File: src/rtl/mptw_req_arbiter.sv
`default_nettype none
// ============================================================================
//  Module   : mptw_req_arbiter
//  Function : Round-robin arbiter feeding one registered output slot of the
//             MPT walker, with valid/ready downstream handshake and flush.
//  Revision : 1.0 - initial release
// ============================================================================
module mptw_req_arbiter #(
    parameter  int NUM_REQ    = 3,
    parameter  int DATA_WIDTH = 32,
    localparam int IDX_WIDTH  = $clog2(NUM_REQ)
) (
    input  logic                          clk_i,
    input  logic                          rst_ni,
    input  logic [NUM_REQ-1:0]            s_req_valid_i,
    output logic [NUM_REQ-1:0]            s_req_ready_o,
    input  logic [NUM_REQ*DATA_WIDTH-1:0] s_req_data_i,
    output logic                          m_data_valid_o,
    input  logic                          m_data_ready_i,
    output logic [DATA_WIDTH-1:0]         m_data_data_o,
    output logic [IDX_WIDTH-1:0]          m_data_id_o,
    input  logic                          flush_i,
    output logic                          m_status_busy_o,
    output logic                          m_status_flushed_o
);

    typedef enum logic [0:0] {
        ST_EMPTY = 1'b0,
        ST_FULL  = 1'b1
    } state_t;

    state_t                r_state;
    state_t                w_state_nxt;
    logic [IDX_WIDTH-1:0]  r_ptr;
    logic [IDX_WIDTH-1:0]  r_id;
    logic [DATA_WIDTH-1:0] r_data;
    logic [IDX_WIDTH-1:0]  w_grant;
    logic                  w_found;
    logic                  w_any_req;
    logic                  w_accept;
    int                    w_idx;
    logic [DATA_WIDTH-1:0] w_payload [NUM_REQ];

    generate
        for (genvar gi = 0; gi < NUM_REQ; gi++) begin : g_unpack
            assign w_payload[gi] = s_req_data_i[gi*DATA_WIDTH +: DATA_WIDTH];
        end
    endgenerate

    // Search starts at the rotating pointer and wraps, so the first hit wins.
    always_comb begin : p_select
        w_grant = '0;
        w_found = 1'b0;
        w_idx   = 0;
        for (int k = 0; k < NUM_REQ; k++) begin
            w_idx = int'(r_ptr) + k;
            if (w_idx >= NUM_REQ) begin
                w_idx = w_idx - NUM_REQ;
            end
            if (!w_found && s_req_valid_i[w_idx]) begin
                w_found = 1'b1;
                w_grant = IDX_WIDTH'(w_idx);
            end
        end
    end

    assign w_any_req     = |s_req_valid_i;
    assign w_accept      = w_any_req && !flush_i && ((r_state == ST_EMPTY) || m_data_ready_i);
    assign s_req_ready_o = w_accept ? (NUM_REQ'(1) << w_grant) : '0;

    always_comb begin : p_next_state
        w_state_nxt = r_state;
        if (flush_i) begin
            w_state_nxt = ST_EMPTY;
        end else if (w_accept) begin
            w_state_nxt = ST_FULL;
        end else if ((r_state == ST_FULL) && m_data_ready_i) begin
            w_state_nxt = ST_EMPTY;
        end
    end

    // Flush clears the slot contents but deliberately leaves the pointer alone.
    always_ff @(posedge clk_i or negedge rst_ni) begin : p_regs
        if (!rst_ni) begin
            r_state <= ST_EMPTY;
            r_ptr   <= '0;
            r_data  <= '0;
            r_id    <= '0;
        end else begin
            r_state <= w_state_nxt;
            if (flush_i) begin
                r_data <= '0;
                r_id   <= '0;
            end else if (w_accept) begin
                r_data <= w_payload[w_grant];
                r_id   <= w_grant;
                r_ptr  <= (w_grant == IDX_WIDTH'(NUM_REQ - 1)) ? '0 : w_grant + IDX_WIDTH'(1);
            end
        end
    end

    assign m_data_valid_o     = (r_state == ST_FULL);
    assign m_status_busy_o    = (r_state == ST_FULL);
    assign m_data_data_o      = r_data;
    assign m_data_id_o        = r_id;
    assign m_status_flushed_o = flush_i;

endmodule
`default_nettype wire

File: config.mk
export PLATFORM = ihp-sg13g2
export DESIGN_NAME = mptw_req_arbiter
export DESIGN_NICKNAME = d
export VERILOG_FILES = /design/src/rtl/mptw_req_arbiter.sv
export SDC_FILE = /design/constraint.sdc
export NUM_CORES = 1
export LEC_CHECK = 0
export ABC_AREA = 0
export BUFFER_PORTS_ARGS = -buffer_cell sg13g2_buf_2
export CAP_MARGIN = 20
export CELL_PAD_IN_SITES_DETAIL_PLACEMENT = 0
export CELL_PAD_IN_SITES_GLOBAL_PLACEMENT = 2
export CORE_MARGIN = 24
export CORE_UTILIZATION = 31
export CTS_BUF_LIST = sg13g2_buf_2 sg13g2_buf_4 sg13g2_buf_8
export CTS_CLUSTER_DIAMETER = 50
export CTS_CLUSTER_SIZE = 6
export DETAILED_ROUTE_END_ITERATION = 10
export HOLD_SLACK_MARGIN = 0.08
export PLACE_DENSITY = 0.95
export SYNTH_ARGS = -nofsm -noshare
export SYNTH_HDL_FRONTEND = slang
export SYNTH_SLANG_ARGS = --single-unit
export TNS_END_PERCENT = 10
File: constraint.sdc
create_clock -name clk_i -period 2.1 [get_ports clk_i]
set_input_delay 0.42 -clock clk_i [delete_from_list [all_inputs] [get_ports clk_i]]
set_output_delay 0.42 -clock clk_i [all_outputs]
set_load 0.03 [all_outputs]
Word level (Yosys, flattened, before mapping)
Cells that the tools add are included.
{"block": "word_totals", "in_bits": 103, "word_cells": 64, "register_bits": 37, "out_inout_bits": 40}
{"block": "classes", "order_cmp": 7, "add_sub_neg": 6, "n_bitwise": 3, "n_eq_ne": 1, "n_reduce_logical": 13, "muxes": 29, "n_shift": 1}
{"op": "2-to-1 mux 32 bit", "count": 7}
{"op": "< comparator 32 x 4 -> 1 bit (second input constant)", "count": 3}
{"op": "binary-select mux 32 bit (select 2 bit)", "count": 1}
{"op": "2-to-1 mux 2 bit", "count": 6}
{"op": "2-to-1 mux 1 bit", "count": 11}
{"op": "subtractor 3 x 2 -> 4 bit (second input constant)", "count": 2}
{"op": "binary-select mux 1 bit (select 2 bit)", "count": 3}
{"op": ">= comparator 3 x 2 -> 1 bit (second input constant)", "count": 2}
{"op": "logical AND 1 bit", "count": 5}
{"op": "adder 2 x 1 -> 3 bit (second input constant)", "count": 1}
{"op": "adder 2 x 2 -> 3 bit (second input constant)", "count": 1}
{"op": ">= comparator 3 bit (second input constant)", "count": 1}
{"op": "zero test 1 bit", "count": 3}
{"op": "2-to-1 mux 3 bit", "count": 1}
{"op": "inverter 2 -> 3 bit", "count": 1}
{"op": "nonzero test 3 bit", "count": 1}
{"op": "OR reduction 3 bit", "count": 1}
{"op": "left shift 1 x 2 -> 3 bit (first input constant)", "count": 1}
{"op": "subtractor 2 x 2 -> 3 bit (second input constant)", "count": 1}
{"op": "adder 2 x 1 -> 2 bit (second input constant)", "count": 1}
{"op": "equality test 2 bit (second input constant)", "count": 1}
{"op": ">= comparator 2 bit (second input constant)", "count": 1}
{"op": "inverter 1 bit", "count": 2}
{"op": "AND reduction 2 bit", "count": 1}
{"op": "other kinds (2)", "count": 2}

Longest topological paths before layout
Gate-level depths: netlist of the first run.
{"block": "logic_depth", "ltp_word": 18, "mapped_depth": 7, "mapped_depth_nobuf": 5}

Worst setup path after synthesis of the first run
No wires, ideal clock.
{"block": "synth_timing", "kind": "input to output", "startpoint": "input m_data_ready_i", "endpoint": "output s_req_ready_o[0]", "n_path_buf": 2, "required_ns": 1.680, "t_arrival_ns": 1.083, "cell_stages": 6, "setup_slack_ns": 0.597, "path_cell_list": "nand2b_1 > nand3b_1 > nor2b_1 > buf_4 > buf_8 > and2_1"}
{"block": "synth_via", "elab_chain_len": 3}
{"element": "from (decl)", "line_no": "19", "text": "input logic m_data_ready_i,"}
{"element": "logical OR 1 bit", "line_no": "68", "text": "assign w_accept = w_any_req && !flush_i && ((r_state == ST_EMPTY) || m_data_ready_i);"}
{"element": "logical AND 1 bit", "line_no": "68"}
{"element": "2-to-1 mux 3 bit", "line_no": "69", "text": "assign s_req_ready_o = w_accept ? (NUM_REQ'(1) << w_grant) : '0;"}
{"element": "to (decl)", "line_no": "16", "text": "output logic [NUM_REQ-1:0] s_req_ready_o,"}
No other way between the ends.

Worst setup path after layout of the first run
{"block": "layout_timing", "startpoint": "input s_req_valid_i[2]", "endpoint": "output s_req_ready_o[0]"}
{"block": "layout_via", "elab_chain_len": 12, "elab_cells_between_ends": 23, "classes_between": "shift (1); mux (15); reduce/logical (7)"}
{"element": "from (decl)", "line_no": "15", "text": "input logic [NUM_REQ-1:0] s_req_valid_i,"}
{"element": "binary-select mux 1 bit (select 2 bit)", "line_no": "60", "text": "if (!w_found && s_req_valid_i[w_idx]) begin"}
{"element": "2-to-1 mux 1 bit (implied by the code) (2 in series)", "line_no": "60"}
{"element": "2-to-1 mux 1 bit", "line_no": "60"}
{"element": "zero test 1 bit", "line_no": "60"}
{"element": "logical AND 1 bit", "line_no": "60"}
{"element": "2-to-1 mux 1 bit", "line_no": "60"}
{"element": "zero test 1 bit", "line_no": "60"}
{"element": "logical AND 1 bit", "line_no": "60"}
{"element": "2-to-1 mux 2 bit", "line_no": "60"}
{"element": "left shift 1 x 2 -> 3 bit", "line_no": "69"}
{"element": "2-to-1 mux 3 bit (*)", "line_no": "69"}
Mark *: on every way between the ends. The rest lies on a longest branch, timed or not. The select of a mux whose other input is x is not followed.

==> results.tsv, run 1 <==
metric	value	unit
hpwl	10200	um
drv_slew	0	
fin_crit_sh	77.5	%
worstSetupPathDepth	7	
cts_tree	done	
fin_ws	473	ps
die_y	164	um
cp_max_fo	7	
wire_per_inst	29.4	um
drive_gt1_share	45.5	%
avgSynthCellArea	17.2	um^2
fp-row-count	29	
irDropWorstVdd	6.05	mV
syn_inst	241	
leakage	0.472	uW
worst_slew_pin_slew	247	ps
tns	0	ps
timing.rr.start	r_ptr[1]	
drt_wl_total	11900	um
cp-start-kind	input pin	
first_iter_violations	80	
cp-end-kind	output pin	
diodes	0	
cts_root_buf	buf_4	
rsz0062_at_grt	false	
holdPathStages	1	
cp_slowest_cell	buf_1	
clockBufferDepth	2	
route.metal4.wl	20	um
power_density	345	nW/um^2
dr.pass1.iters	4	
crit_chain	buf_2 -> or3_2 -> nand3b_1 -> nor2b_1 -> buf_1 -> and2_1 -> buf_2	
synth_fp_nets	344	
cp.arrival	1210	ps
synth_cell_types	19	
max-slew-margin-rel	90.2	%
ctsHoldBuffers	0	
yosysSeqAreaShare	43.7	%
crit_buf_inv	3	
final_core_util	43.1	%
critical_path.endpoint	s_req_ready_o[0]	
hold_path.class	reg2reg	
rr_worst_depth	7	
core-area	12600	um^2
io_pins	143	
drtAntennaViolNets	0	
die_width	164	um
crit_type	in2out	
final_cell_mix	buf_2, inv_1, a21o_1, dfrbpq_1, o21ai_1	
critical-path-top-delay-family	simple AND/OR/NAND/NOR gates	
dp.cells	392	
cts.sinks	37	
final_common_cell	buf_2	
path_common_cell	buf_2	
clk_latency	220	ps
cts_resized	0	
grtUsageTotal	5.85	%
port-buffer-count	142	
worst_clock_skew	3.15	ps
post-cts-setup-buffer-count	0	
nets	506	
gp_congestion	0.594	
grt_pass1_wl	16600	um
route.detailed.drc	0	
fin_area	5440	um^2
critical_path.max_stage_delay	150	ps
yosysTopAreaCell	dfrbpq_1	
worstReg2RegEnd	m_data_data_o[11]	
antenna_found_initial	0	
grt_max_degree	9	
syn_area	4140	um^2
cts_buffers	9	
tapCellCount	0	
cts-htree-levels	3	
syn_to_final_growth	31.3	%
cp.required	1680	ps
grt-ovfl-total	0	
fp.dieArea	26800	um^2
synthTopCellsByArea	dfrbpq_1, mux2_2, a21o_1, o21ai_1, buf_8	
vias	2114	
setup_viol	0	
startpoint	s_req_valid_i[2]	
max_freq	0.615	GHz
period_needed	1630	ps
dr_wl_metal3	5980	um
hold_viol	0	
status	completed	
placed_area	5300	um^2
post-place-ws	457	ps
ys_warn_count	1	
drv_fanout	0	
finalNonFillerCells	404	
start_util	32.8	%
wl_metal2	5870	um
grt_pass1_vias	2346	
synth_top_area_share	43.7	%
cts.reportedPaths.clkPinSlew	40	ps
synth-seq-cells	37	
cap_violations	0	
r2r_setup_slack	700	ps
vias_per_cell	5.23	
## final cells by class
type / instances / area [um^2]
sequential: 37 / 1810
clock buffer: 9 / 131
inverter: 35 / 191
clock inverter: 3 / 16.3
multi-input combinational: 152 / 1800
fill: 833 / 7190
timing repair buffer: 168 / 1490
## worst min-delay path by stage
stage / from / endpoint / slack (ps)
2_1_floorplan: r_ptr[1] / r_ptr[1] / 310
3_3_place_gp: m_data_id_o[1] / m_data_id_o[1] / 300
3_5_place_dp: m_data_id_o[1] / m_data_id_o[1] / 300
4_1_cts: m_data_id_o[1] / m_data_id_o[1] / 320
5_1_grt: m_data_id_o[1] / m_data_id_o[1] / 320
6_report: m_data_id_o[1] / m_data_id_o[1] / 310
## synth_stat cells
| library cell | instances |
|---|---|
| a21oi_2 | 1 |
| or3_2 | 1 |
| buf_4 | 3 |
| a21oi_1 | 1 |
| buf_1 | 2 |
| nor2b_1 | 3 |
| nor3_1 | 1 |
| mux2_2 | 25 |
| a21o_1 | 37 |
| buf_8 | 12 |
| mux2_1 | 7 |
| inv_1 | 35 |
| nand3b_1 | 1 |
| o21ai_1 | 36 |
| dfrbpq_1 | 37 |
| nand2_1 | 32 |
| nor2_1 | 3 |
| nand2b_1 | 2 |
| and2_1 | 2 |
## layer usage
| layer | GRT usage, % | vias to the layer above | share of wire, % |
|---|---|---|---|
| Metal1 | - | 1149 | - |
| Metal2 | 13.2 | 955 | 49 |
| Metal3 | 10.5 | 10 | 50 |
| Metal4 | 0 | 0 | 0.17 |
| Metal5 | 0 | - | 0 |
## per-stage QoR
stage	power [uW]	hold slack, ps
2_1_floorplan	1410	308
3_3_place_gp	1560	298
3_5_place_dp	1570	304
4_1_cts	1890	315
5_1_grt	1960	323
6_report	1880	313
## worst register-to-register path: stages (launching register included)
cell,delay [ps]
dfrbpq_1,210
nand2b_1,90
a21oi_1,90
o21ai_1,220
buf_1,240
buf_1,240
o21ai_1,100
a21o_1,110
## state kept, by name, summed over array words and instances (netlist names)
| signal | flops |
|---|---|
| m_data_id_o | 2 |
| m_data_data_o | 32 |
| m_data_valid_o | 1 |
| r_ptr | 2 |
## power by group
group	internal (uW)	total, uW	switching (uW)
registers	1070	1100	30.2
clock network	161	328	166
logic	222	454	232
## kinds of logic (layout without fill, tap and decap cells)
logic type | count (synthesis) | after routing | synth area share [%]
and+or+nand+nor | 45 | 45 | 8.54
AOI/OAI and AO/OA | 75 | 75 | 19.8
muxes | 32 | 32 | 15.1
buffers and inverters | 52 | 215 | 12.8
DFF | 37 | 37 | 43.7
(Power assumes the default switching activity.)
==> run 2, diff against run 1 <==
CORE_UTILIZATION = 28   (was 31)
PLACE_DENSITY = 0.92   (was 0.95)
clock period = 1.51 ns   (was 2.1 ns; I/O delays follow)
==> run 2 against run 1 <==
  * Clock-buffer cell count is the same
  * Hold slack lost 74 ps
  * Global-route usage shrank 0.21 points
  * Clock skew is essentially flat
  * Critical endpoint unchanged
  * Via count shrank 0.24%
  * Final area grew 2.0%
  * Routed wire length shrank 0.75%
  * Register-to-register slack lost 430 ps
  * Sequential power grew 38%
  * First-iteration DRC count shrank 16%
  * Clock power grew 40%
==> results.tsv, run 2 (synthesized netlist as in run 1, its figures left out) <==
metric	value	unit
status	completed	
min_from	flush_i	
grt-busiest-layer	Metal2	
irDropWorstVdd	7.74	mV
hpwl	10200	um
die_width	170	um
crit_type	reg2out	
io_pins	143	
cp-start-kind	flop	
cp_max_fo	4	
cts-htree-levels	3	
dp.cells	399	
post-cts-setup-buffer-count	0	
drv_fanout	0	
antenna_found_initial	0	
cp.arrival	1070	ps
die_y	170	um
first_iter_violations	67	
vias_per_cell	5.13	
hold_viol	0	
power_density	474	nW/um^2
rr_worst_depth	7	
rsz0062_at_grt	false	
nets	513	
drtAntennaViolNets	0	
max-slew-margin-rel	91.0	%
setup_viol	0	
drt_wl_total	11800	um
grt-ovfl-total	0	
port-buffer-count	142	
grt_pass1_wl	17600	um
clockBufferDepth	2	
clk_latency	230	ps
core-area	14200	um^2
grt_pass1_vias	2484	
seqCellArea	1810	um^2
max_freq	0.727	GHz
fp.dieArea	28800	um^2
hold-path-endpoint	m_data_valid_o	
fill_cells	943	
route.detailed.drc	0	
cts.sinks	37	
grtUsageTotal	5.65	%
drive_gt1_share	47.2	%
fp-row-count	31	
ctsHoldBuffers	0	
timing.rr.start	r_ptr[1]	
use_metal4	0	%
drv_slew	0	
dr.pass1.iters	4	
leakage	0.571	uW
tapCellCount	0	
largest_reg_flops	32	
worst_slew_pin_slew	224	ps
vias	2109	
syn_to_final_growth	34.0	%
start_util	29.1	%
tns	0	ps
fin_crit_sh	91.0	%
cts_buffers	9	
wire_per_inst	28.7	um
r2r_setup_slack	270	ps
cp.required	1210	ps
cts_tree	done	
cap_violations	0	
final_common_cell	buf_2	
finalNonFillerCells	411	
worstReg2RegEnd	m_data_data_o[31]	
cp-end-kind	output pin	
multiInputGateArea	1810	um^2
grt_max_degree	9	
hold_ws	240	ps
cts.reportedPaths.clkPinSlew	40	ps
gp_congestion	0.559	
use_metal3	9.70	%
diodes	0	
cts_root_buf	buf_4	
worst_clock_skew	3.08	ps
period_needed	1370	ps
holdPathStages	2	
final_cell_mix	buf_2, inv_1, o21ai_1, a21o_1, dfrbpq_1	
grt_use_metal2	13.2	%
hold_path.class	in2reg	
-- run 2: cell types whose count changed in the layout (fill, tap and decap cells not counted), sizes merged --
| cell | delta |
|---|---|
| buf | +7 |
-- run 2: timing repair --
action | 4_1_cts | 5_1_grt
endpoints found under the hold margin | 0 | 0
gates resized for setup | 0 | 4
setup endpoints to repair | 0 | 2
-- run 2: metrics by stage --
stage	setup slack (ps)	utilization (%)	power, uW	area (um^2)
6_report	135	39.0	2630	5550
5_1_grt	3.22	39.0	2770	5550
4_1_cts	40.1	39.0	2660	5540
3_5_place_dp	139	37.9	2200	5400
3_3_place_gp	131	37.9	2190	5400
2_1_floorplan	243	-	1960	4140
-- run 2: per-layer routing --
| metal | wire length (um) | vias up | share of wire (%) |
|---|---|---|---|
| Metal5 | 0 | - | 0 |
| Metal4 | 147 | 0 | 1.2 |
| Metal3 | 5620 | 12 | 48 |
| Metal2 | 6010 | 936 | 51 |
| Metal1 | - | 1161 | - |
-- run 2: worst max path at each step --
stage                        endpoint  slack (ps)  depth (start not counted)              from
global route         s_req_ready_o[2]           3                          6          r_ptr[0]
global placement     m_data_data_o[7]         130                          7  s_req_valid_i[0]
detailed placement  m_data_data_o[31]         140                          7  s_req_valid_i[0]
floorplan            s_req_ready_o[0]         240                          6    m_data_ready_i
CTS                  s_req_ready_o[2]          40                          6          r_ptr[1]
finish               s_req_ready_o[0]         140                          6          r_ptr[1]
-- run 2: layout make-up --
cell class | instances | area share, %
clock buffers | 9 | 2.35
clock inverters | 3 | 0.294
inverters | 35 | 3.43
multi-input cells | 152 | 32.5
flip-flops and latches | 37 | 32.7
repair buffers | 175 | 28.7
-- run 2: report_power, final --
group          switching [uW]  internal (uW)
combinational             322            329
sequential               40.9           1480
clock                     234            224
total                     596           2040
-- run 2: worst max-delay path, cell delays in order, from the launching register on --
cell and delay, ps:
dfrbpq_2 200, nand2b_1 70, a21oi_1 80, o21ai_1 120
nor2b_2 150, and2_1 100, buf_2 120
